### src/rtl/mem_stream_reader.sv
// Streams a validated window of byte-addressable memory onto a valid/ready byte
// stream and keeps a running checksum of the bytes the consumer accepts.
module mem_stream_reader #(
    parameter logic [31:0] MEM_START = 32'h8000_0000,
    parameter int unsigned MEM_SIZE  = 8192
) (
    input  logic        clk,
    input  logic        reset_n,
    input  logic        start,
    input  logic [31:0] start_addr,
    input  logic [31:0] byte_count,
    output logic        busy,
    output logic        done,
    output logic        err,
    output logic [31:0] mem_addr,
    input  logic [31:0] mem_rd,
    output logic        out_valid,
    input  logic        out_ready,
    output logic [7:0]  out_data,
    output logic [31:0] checksum
);

    localparam int unsigned LP_AW      = 32;
    localparam int unsigned LP_BW      = 8;
    localparam logic [LP_AW:0] LP_WIN_LO  = (LP_AW+1)'(MEM_START);
    localparam logic [LP_AW:0] LP_WIN_END = (LP_AW+1)'(MEM_START) + (LP_AW+1)'(MEM_SIZE);

    typedef enum logic [1:0] {
        ST_IDLE = 2'd0,
        ST_RUN  = 2'd1,
        ST_FIN  = 2'd2
    } state_t;

    state_t             r_state;
    state_t             w_state_next;

    logic [LP_AW-1:0]   r_mem_addr;
    logic [LP_AW-1:0]   r_remaining;
    logic [LP_AW-1:0]   r_checksum;
    logic [LP_BW-1:0]   r_out_data;
    logic               r_out_valid;
    logic               r_busy;
    logic               r_done;
    logic               r_err;

    logic               w_accept;
    logic               w_range_err;
    logic               w_empty_req;
    logic               w_fetch;
    logic               w_hs;
    logic               w_last;
    logic               w_unused;

    // Range check is done in 33 bits so start_addr + byte_count cannot wrap.
    assign w_range_err = ({1'b0, start_addr} < LP_WIN_LO) ||
                         (({1'b0, start_addr} + {1'b0, byte_count}) > LP_WIN_END);
    assign w_empty_req = (byte_count == '0);
    assign w_accept    = (r_state == ST_IDLE) && start;
    assign w_fetch     = (r_state == ST_RUN) && (r_remaining != '0) && (!r_out_valid || out_ready);
    assign w_hs        = (r_state == ST_RUN) && r_out_valid && out_ready;
    assign w_last      = w_hs && (r_remaining == '0);
    assign w_unused    = ^mem_rd[LP_AW-1:LP_BW];

    always_comb begin
        w_state_next = r_state;
        case (r_state)
            ST_IDLE: begin
                if (start) begin
                    if (w_range_err || w_empty_req) begin
                        w_state_next = ST_FIN;
                    end else begin
                        w_state_next = ST_RUN;
                    end
                end
            end
            ST_RUN: begin
                if (w_last) begin
                    w_state_next = ST_FIN;
                end
            end
            ST_FIN:  w_state_next = ST_IDLE;
            default: w_state_next = ST_IDLE;
        endcase
    end

    // State plus status flags derived from the upcoming state.
    always_ff @(posedge clk or negedge reset_n) begin
        if (!reset_n) begin
            r_state <= ST_IDLE;
            r_busy  <= 1'b0;
            r_done  <= 1'b0;
        end else begin
            r_state <= w_state_next;
            r_busy  <= (w_state_next != ST_IDLE);
            r_done  <= (w_state_next == ST_FIN);
        end
    end

    always_ff @(posedge clk or negedge reset_n) begin
        if (!reset_n) begin
            r_mem_addr  <= '0;
            r_remaining <= '0;
            r_checksum  <= '0;
            r_out_data  <= '0;
            r_out_valid <= 1'b0;
            r_err       <= 1'b0;
        end else begin
            if (w_accept) begin
                r_checksum <= '0;
                r_err      <= w_range_err;
                if (!w_range_err && !w_empty_req) begin
                    r_mem_addr  <= start_addr;
                    r_remaining <= byte_count;
                end
            end

            // A fetch refills the output slot; a bare handshake empties it.
            if (w_fetch) begin
                r_out_data  <= mem_rd[LP_BW-1:0];
                r_out_valid <= 1'b1;
                r_mem_addr  <= r_mem_addr + LP_AW'(1);
                r_remaining <= r_remaining - LP_AW'(1);
            end else if (w_hs) begin
                r_out_valid <= 1'b0;
            end

            if (w_hs) begin
                r_checksum <= r_checksum + LP_AW'(r_out_data);
            end
        end
    end

    assign busy      = r_busy;
    assign done      = r_done;
    assign err       = r_err;
    assign mem_addr  = r_mem_addr;
    assign out_valid = r_out_valid;
    assign out_data  = r_out_data;
    assign checksum  = r_checksum;

endmodule

### config.mk
export PLATFORM = asap7
export DESIGN_NAME = mem_stream_reader
export DESIGN_NICKNAME = d
export VERILOG_FILES = /design/src/rtl/mem_stream_reader.sv
export SDC_FILE = /design/constraint.sdc
export NUM_CORES = 1
export LEC_CHECK = 0
export ABC_AREA = 1
export BUFFER_PORTS_ARGS = -buffer_cell BUFx2_ASAP7_75t_R
export CORE_ASPECT_RATIO = 2
export CORE_MARGIN = 1
export CORE_UTILIZATION = 37
export CORNER = WC
export DETAILED_ROUTE_END_ITERATION = 7
export PLACE_DENSITY = 0.57
export SKIP_CTS_REPAIR_TIMING = 1
export SYNTH_ARGS = -nofsm -noshare
export SYNTH_HDL_FRONTEND = slang
export SYNTH_SLANG_ARGS = --single-unit
### constraint.sdc
# times in ps, capacitances in fF
create_clock -name clk -period 1733 [get_ports clk]
set_clock_uncertainty 5 [all_clocks]
set_input_delay 346.6 -clock clk [delete_from_list [all_inputs] [get_ports clk]]
set_output_delay 346.6 -clock clk [all_outputs]
set_load 3 [all_outputs]
==> impl_metrics.toml, run 1 <==
[outcome]
status = "finished, final reports clean"

[yosys]
ys_types = 42
synth_cells = 1259
synth_area_sq_um = 158
ys_ff_latch = 109
ys_seq_area_frac = 0.261
ys_warn_count = 1
avgSynthCellArea_sq_um = 0.126

[global_routing]
grt_max_degree = 65
first_global_vias = 10700
grt_pass1_wl_um = 5430
gr-usage-all-layers = 0.0824
grt_overflow = 0

[sta]
hold_viol = 0
setup-tns-final_ps = 0
slew_violations = 0
min_period_ps = 1062
max_freq_ghz = 0.942
worstMarginPinSlew_ps = 248
period_share = 0.613
slew_headroom = 0.224
rsz0062_at_grt = "no"
setup_violations = 0

[hold_path]
min_path_cells = 1
whs_endpoint = "mem_addr[29]"
hp-start = "mem_addr[29]"
hold_class = "flip-flop to flip-flop"

[setup_path]
slowest_stage = "BUFx5"
reg2reg_to = "r_remaining[10]"
rrSetupSlack_ps = 765
path_buf_inv = 3
crit_family = "simple AND/OR/NAND/NOR gates"
reg2regPathDepth = 17
slowest_delay_ps = 115
critPathLaunchType = "input port"
required_ps = 1779
crit_fanout = 53
crit_chain = "BUFx2 > XOR2x2 > NAND2x2 > NOR2x2 > INVx1 > OAI21x1 > NOR2x1 > XOR2x2 > NAND2x1 > NOR2x1 > NAND3x1 > NOR2x1 > NAND2x1 > OAI21x1 > NAND3x1 > OAI21x1 > BUFx5 > NAND2x1 > NAND2x2"
worstPathArrival_ps = 1108
end_kind = "flip-flop"
worstReg2RegStart = "r_remaining[5]"
crit_type = "input port to flip-flop"

[clock_network]
numCtsBuffers = 9
clock_sinks = 109
cts.clk_slew.worst_paths_ps = 30
insertion_delay_ps = 84
cts_max_path_buffers = 2
cts_tree = "built"
cts_root_buf = "BUFx8"
h-tree-depth = 3

[die]
die_w_um = 16.6
ios = 176
die_y_um = 31.2
core_sq_um = 421
die_area_sq_um = 519
rows = 107
start_util = 0.375

[finish]
syn2layout_area_growth_pct = 12.8
final_cells = 1710
nNetsFinal = 1594
antenna_cells = 0
drive_above_1_share = 0.285

[pwr]
p_per_area_nw_per_um2 = 1510
p_leak_uw = 1.72
irDropWorstVdd_mv = 0.531

[drt]
wl_per_cell_um = 2.02
drt-m2-wl_um = 1140
drcViolationCount = 0
vias_per_cell = 6.28
dr_wl_m3_um = 1970
vias = 10700
initialDrtViolationCount = 122
postRouteAntennaNets = 0
first_pass_iters = 4
wl_um = 3460
wl_m4_um = 218

[flow_run]
max_cap_violations = 0

[placed_design]
portBuffers = 151
gp_congestion = 0.558
hpwl_um = 2810
dp_cells = 1694
## per-layer routing
layer / global-route usage / part of all wire
M3: 0.196 / 0.57
M7: 0 / 0
M6: 0 / 0
M4: 0.0224 / 0.063
M5: 0.0272 / 0.037
M2: 0.150 / 0.33
## Yosys cell counts
library cell,instances,area share
AND3x1,24,0.013
MAJx2,3,0.0025
NOR3x2,3,0.0055
BUFx3,15,0.0083
OR5x1,5,0.0037
OA21x2,23,0.015
AO22x1,6,0.0050
AND2x4,2,0.0018
NAND3x1,20,0.020
INVx2,5,0.0018
NAND3x2,23,0.042
AO221x1,1,0.00092
XOR2x2,69,0.070
NOR2x1,160,0.089
FAx1,3,0.0039
AND4x1,1,0.00065
XNOR2x2,15,0.015
OR4x1,4,0.0026
NAND2x2,27,0.025
OAI22x1,11,0.010
OAI21x1,96,0.071
XNOR2x1,4,0.0044
BUFx2,15,0.0069
TIEHIx1,1,0.00028
AO32x1,3,0.0022
XOR2x1,2,0.0022
BUFx4f,4,0.0030
BUFx6f,7,0.0065
DFFASRHQNx1,109,0.26
AND2x2,65,0.036
AO21x1,61,0.034
INVx1,191,0.053
AOI22x1,1,0.00092
AND5x1,3,0.0022
NAND2x1,152,0.084
NOR3x1,7,0.0071
OR3x1,17,0.0094
NOR2x2,10,0.0092
BUFx12f,4,0.0066
AND3x4,1,0.0013
AOI21x1,80,0.059
OR2x2,6,0.0033
## cell usage in the layout, fill, tap and decap left out, types with 24 or more instances in the layout
| cell type | count |
|---|---|
| NOR2x1 | 160 |
| XOR2x2 | 69 |
| DFFASRHQNx1 | 109 |
| AND2x2 | 65 |
| INVx1 | 191 |
| AND3x1 | 24 |
| AOI21x1 | 80 |
| NAND2x2 | 27 |
| OAI21x1 | 96 |
| NAND2x1 | 152 |
| TIEHIx1 | 109 |
| AO21x1 | 61 |
| BUFx2 | 154 |
## stage by stage
step	utilization	cell area [sq um]	power [uW]	hold slack [ps]	setup slack, ps
after CTS	0.423	178	273	76.7	680
after detailed placement	0.418	176	232	76.9	585
after global placement	0.418	176	231	76.4	575
final	0.423	178	270	75.7	671
after global routing	0.423	178	282	79.4	642
after floorplan	-	163	207	74.0	778
## worst max path at each step
stage / startpoint / end / slack (ps) / depth (start not counted)
2_1_floorplan: start_addr[6] / r_remaining[13] / 778 / 18
3_3_place_gp: byte_count[10] / mem_addr[9] / 575 / 19
3_5_place_dp: byte_count[10] / mem_addr[7] / 585 / 19
4_1_cts: byte_count[10] / mem_addr[3] / 680 / 19
5_1_grt: byte_count[10] / mem_addr[9] / 642 / 19
6_report: byte_count[13] / mem_addr[8] / 671 / 19
## flip-flops by register name, summed over array words and instances, names as in the netlist
register     flops
err              1
out_data         8
done             1
busy             1
r_state          1
mem_addr        32
checksum        32
out_valid        1
r_remaining     32
## logic make-up after synthesis
kind of cell,synth area share
compound gates,0.198
flops,0.261
xor+xnor,0.0919
fa+ha+maj,0.00636
buf+inv,0.0860
other cells,0.000277
simple gates,0.356
## area by class of cell
class,instances,area [sq um]
Tap cell,214,6.24
Timing Repair Buffer,158,11.8
Tie cell,109,4.77
Multi-Input combinational cell,908,103
Fill cell,2264,243
Clock inverter,2,0.175
Clock buffer,14,2.27
Inverter,196,8.65
Sequential cell,109,41.3
## power by group
part	switching [uW]	internal, uW	total [uW]
sequential	15.9	69.7	85.8
clock	20.2	20.1	40.4
combinational	80.2	61.7	143
(Power assumes the default switching activity.)
==> inputs of run 2 (changes only) <==
clock period = 1030 ps   (was 1733 ps; I/O delays follow)
==> impl_metrics.toml, run 2 (same netlist as run 1, synthesis figures left out) <==
[setup_path]
rrSetupSlack_ps = 158
crit_fanout = 39
reg2regPathDepth = 16
worst-path-stages = 16
path_buf_inv = 1
crit_start = "r_remaining[5]"
crit_family = "simple AND/OR/NAND/NOR gates"
crit_type = "flip-flop to flip-flop"
reg2reg_to = "r_remaining[13]"
critPathLaunchType = "flip-flop"
slowest_delay_ps = 116
required_ps = 1078
critPathCapture = "r_remaining[13]"
crit_chain = "NAND2x1 > NOR2x1 > NAND2x2 > NOR2x2 > NAND3x2 > NOR3x2 > NAND3x2 > NOR3x2 > NAND3x2 > NOR3x2 > NAND3x1 > OAI21x1 > BUFx6f > AOI21x1 > AOI21x1 > NAND2x2"
slowest_stage = "DFFASRHQNx1"
end_kind = "flip-flop"
worstReg2RegStart = "r_remaining[5]"
worstPathArrival_ps = 920

[clock_network]
cts.clk_slew.worst_paths_ps = 28
h-tree-depth = 3
clock_sinks = 109
cts_max_path_buffers = 2
cts_tree = "built"
cts_root_buf = "BUFx8"
numCtsBuffers = 9
insertion_delay_ps = 83

[sta]
worstMarginPinSlew_ps = 226
finalWorstSetupSlack_ps = 158
slew_headroom = 0.294
min_period_ps = 872
setup_violations = 0
rsz0062_at_grt = "no"
max_freq_ghz = 1.15
slew_violations = 0
setup-tns-final_ps = 0
hold_viol = 0
holdWs_ps = 76.5
period_share = 0.847

[finish]
drive_above_1_share = 0.288
regArea_sq_um = 41.3
multi_input_area_sq_um = 103
layout_commonest_cell = "INVx1"
final_util = 0.425
final.fill_count = 2291
nNetsFinal = 1601
layout_common_cells = "191 x INVx1, 160 x NOR2x1, 155 x BUFx2"
antenna_cells = 0
final_cells = 1716
syn2layout_area_growth_pct = 13.3

[global_routing]
grt_pass1_wl_um = 5450
grt_overflow = 0
gr-usage-all-layers = 0.0824
grt_max_degree = 71
first_global_vias = 10800

[hold_path]
hold_class = "flip-flop to flip-flop"

[die]
ios = 176
core_sq_um = 421
rows = 107
start_util = 0.375
die_y_um = 31.2
die_area_sq_um = 519
die_w_um = 16.6

[drt]
first_pass_iters = 4
initialDrtViolationCount = 95
postRouteAntennaNets = 0
drcViolationCount = 0
vias_per_cell = 6.34
wl_um = 3480
wl_per_cell_um = 2.03
vias = 10900

[flow_run]
max_cap_violations = 0

[outcome]
status = "finished, final reports clean"

[placed_design]
post-place-ws_ps = 86.2
gp_congestion = 0.560
dp_cells = 1701
portBuffers = 151
hpwl_um = 2890

[pwr]
irDropWorstVdd_mv = 0.895
p_per_area_nw_per_um2 = 2530
p_leak_uw = 1.74
## run 2: changes by cell type in the layout (fill, tap and decap cells not counted)
cell / previous run / this run
BUFx8: 11 / 10
BUFx10: 1 / 2
BUFx6f: 0 / 6
BUFx3: 0 / 4
BUFx2: 154 / 155
BUFx5: 6 / 1
## run 2: worst reg2reg max path, stage delays in order (launching register included)
cell	delay, ps
DFFASRHQNx1	116
NAND2x1	43
NOR2x1	41
NAND2x2	37
NOR2x2	30
NAND3x2	32
NOR3x2	44
NAND3x2	42
NOR3x2	43
NAND3x2	41
NOR3x2	38
NAND3x1	37
OAI21x1	82
BUFx6f	98
AOI21x1	61
AOI21x1	28
NAND2x2	26
## run 2: per-stage QoR
stage / area (sq um) / total power (uW)
global placement: 177 / 387
floorplan: 163 / 347
detailed placement: 177 / 389
CTS: 179 / 457
global route: 179 / 473
finish: 179 / 453
## run 2: area by class of cell
cell class	instances	area share
Timing Repair Buffer	165	0.0702
Clock buffer	13	0.0125
Tie cell	109	0.0266
Sequential cell	109	0.231
Tap cell	214	0.0349
Inverter	196	0.0483
Multi-Input combinational cell	908	0.576
Clock inverter	2	0.000977
## run 2: worst min path at each step
stage | start | endpoint | slack [ps] | cells past startpoint
3_3_place_gp | mem_addr[30] | mem_addr[30] | 76 | 1
6_report | mem_addr[30] | mem_addr[30] | 76 | 1
2_1_floorplan | r_remaining[19] | r_remaining[19] | 74 | 1
3_5_place_dp | mem_addr[30] | mem_addr[30] | 77 | 1
4_1_cts | mem_addr[30] | mem_addr[30] | 77 | 1
5_1_grt | r_remaining[27] | r_remaining[27] | 80 | 1
## run 2: power by group
part	switching (uW)	internal [uW]
clock	33.4	33.7
sequential	26.9	117
combinational	136	104
total	196	255
## run 2: routing by layer
layer / vias to the layer above / global-route usage / wire length (um)
M1: 4310 / - / -
M2: 6132 / 0.147 / 1120
M4: 77 / 0.0222 / 225
M7: - / 0 / 0
M5: 0 / 0.0242 / 106
M3: 359 / 0.201 / 2020
M6: 0 / 0 / 0
==> inputs of run 3 (changes only) <==
clock period = 830 ps   (was 1030 ps; I/O delays follow)
==> impl_metrics.toml, run 3 (same netlist as run 1, synthesis figures left out) <==
[drt]
wl_m4_um = 223
initialDrtViolationCount = 122
postRouteAntennaNets = 0
first_pass_iters = 4
drcViolationCount = 0
vias_per_cell = 6.13
vias = 11400
drt-m2-wl_um = 1190
dr_wl_m3_um = 2050
wl_per_cell_um = 1.91
wl_um = 3550

[pwr]
p_per_area_nw_per_um2 = 3040
p_leak_uw = 1.94
irDropWorstVdd_mv = 1.12

[clock_network]
cts_tree = "built"
numCtsBuffers = 9
insertion_delay_ps = 84
cts.clk_slew.worst_paths_ps = 30
h-tree-depth = 3
clock_sinks = 109
cts_root_buf = "BUFx8"
cts_max_path_buffers = 2

[global_routing]
use_m4 = 0.0232
grt_util_m3 = 0.205
first_global_vias = 11200
busiest_layer = "M3"
gr-usage-all-layers = 0.0852
grt_pass1_wl_um = 5660
use_m2 = 0.160
grt_overflow = 0
grt_max_degree = 66

[sta]
rsz0062_at_grt = "yes"
hold_viol = 0
max_freq_ghz = 1.25
holdWs_ps = 76.3
slew_violations = 0
period_share = 0.967
slew_headroom = 0.295
min_period_ps = 803
setup_violations = 0
setup-tns-final_ps = 0
finalWorstSetupSlack_ps = 27.0
worstMarginPinSlew_ps = 226

[setup_path]
path_buf_inv = 3
end_kind = "flip-flop"
critPathLaunchType = "flip-flop"
worstPathArrival_ps = 853
crit_type = "flip-flop to flip-flop"
crit_fanout = 5
slowest_stage = "DFFASRHQNx1"
crit_chain = "INVx1 > NAND2x1 > FAx1 > INVx1 > AO21x1 > INVx1 > OA21x2 > FAx1 > OR3x1 > NAND2x1 > MAJx2 > AND3x1 > AND2x2 > NAND2x1 > NOR2x1 > NAND2x2 > NOR2x2 > AND2x2 > OA21x2"
required_ps = 880
crit_family = "simple AND/OR/NAND/NOR gates"
slowest_delay_ps = 97

[finish]
layout_commonest_cell = "BUFx2"
final.fill_count = 2326
antenna_cells = 0
regArea_sq_um = 41.3
nNetsFinal = 1746
multi_input_area_sq_um = 103
syn2layout_area_growth_pct = 20.9
layout_common_cells = "269 x BUFx2, 190 x INVx1, 159 x NOR2x1"
final_util = 0.454
final_cell_area_sq_um = 191
drive_above_1_share = 0.353

[die]
die_y_um = 31.2
die_area_sq_um = 519
die_w_um = 16.6
core_sq_um = 421
start_util = 0.375
ios = 176
rows = 107

[placed_design]
placed_cell_area_sq_um = 188
portBuffers = 151
gp_congestion = 0.554
post-place-ws_ps = -19.5
hpwl_um = 2990

[hold_path]
hold_class = "flip-flop to flip-flop"

[outcome]
status = "finished, final reports clean"

[flow_run]
max_cap_violations = 0
[run 3: cell types whose count changed in the layout (fill, tap and decap cells not counted), sizes merged]
| cell | before | now |
|---|---|---|
| BUF | 178 | 324 |
[run 3: final cells by class]
cell class | instances | area share
inverter | 196 | 0.0453
timing repair buffer | 310 | 0.128
sequential | 109 | 0.216
clock inverter | 2 | 0.000915
tie | 109 | 0.0249
clock buffer | 14 | 0.0123
tap | 214 | 0.0327
multi-input combinational | 908 | 0.540
[run 3: final timing paths]
| check | to | from | depth (start not counted) | slack (ps) |
|---|---|---|---|---|
| min in group asynchronous | checksum[5] | reset_n | 1 | 94 |
| worst max register to register | checksum[17] | checksum[0] | 19 | 27 |
| worst max-delay path | checksum[17] | checksum[0] | 19 | 27 |
| worst min-delay path | r_remaining[23] | r_remaining[23] | 1 | 76 |
| max in group asynchronous | mem_addr[20] | reset_n | 2 | 531 |
| worst min register to register | r_remaining[23] | r_remaining[23] | 1 | 76 |
[run 3: per-stage QoR]
stage	total power [uW]	instances
2_1_floorplan	430	1367
3_3_place_gp	494	1835
3_5_place_dp	497	1835
4_1_cts	584	1851
5_1_grt	607	1862
6_report	581	1862
[run 3: worst register-to-register path, stage by stage (launching register included)]
cell and delay (ps):
DFFASRHQNx1 97, INVx1 32, NAND2x1 27, FAx1 47
INVx1 30, AO21x1 37, INVx1 13, OA21x2 38
FAx1 38, OR3x1 55, NAND2x1 27, MAJx2 52
AND3x1 47, AND2x2 42, NAND2x1 23, NOR2x1 35
NAND2x2 28, NOR2x2 30, AND2x2 41, OA21x2 32
[run 3: where the power goes]
part | internal [uW] | total [uW] | switching [uW]
Sequential | 145 | 177 | 31.0
Combinational | 142 | 319 | 175
Clock | 43.4 | 85.7 | 42.3
Total | 331 | 581 | 248
[run 3: routing by layer]
| layer | share of wire | vias to the layer above |
|---|---|---|
| M7 | 0 | - |
| M6 | 0 | 0 |
| M5 | 0.025 | 2 |
| M4 | 0.063 | 69 |
| M3 | 0.58 | 361 |
| M2 | 0.33 | 6382 |
| M1 | - | 4595 |
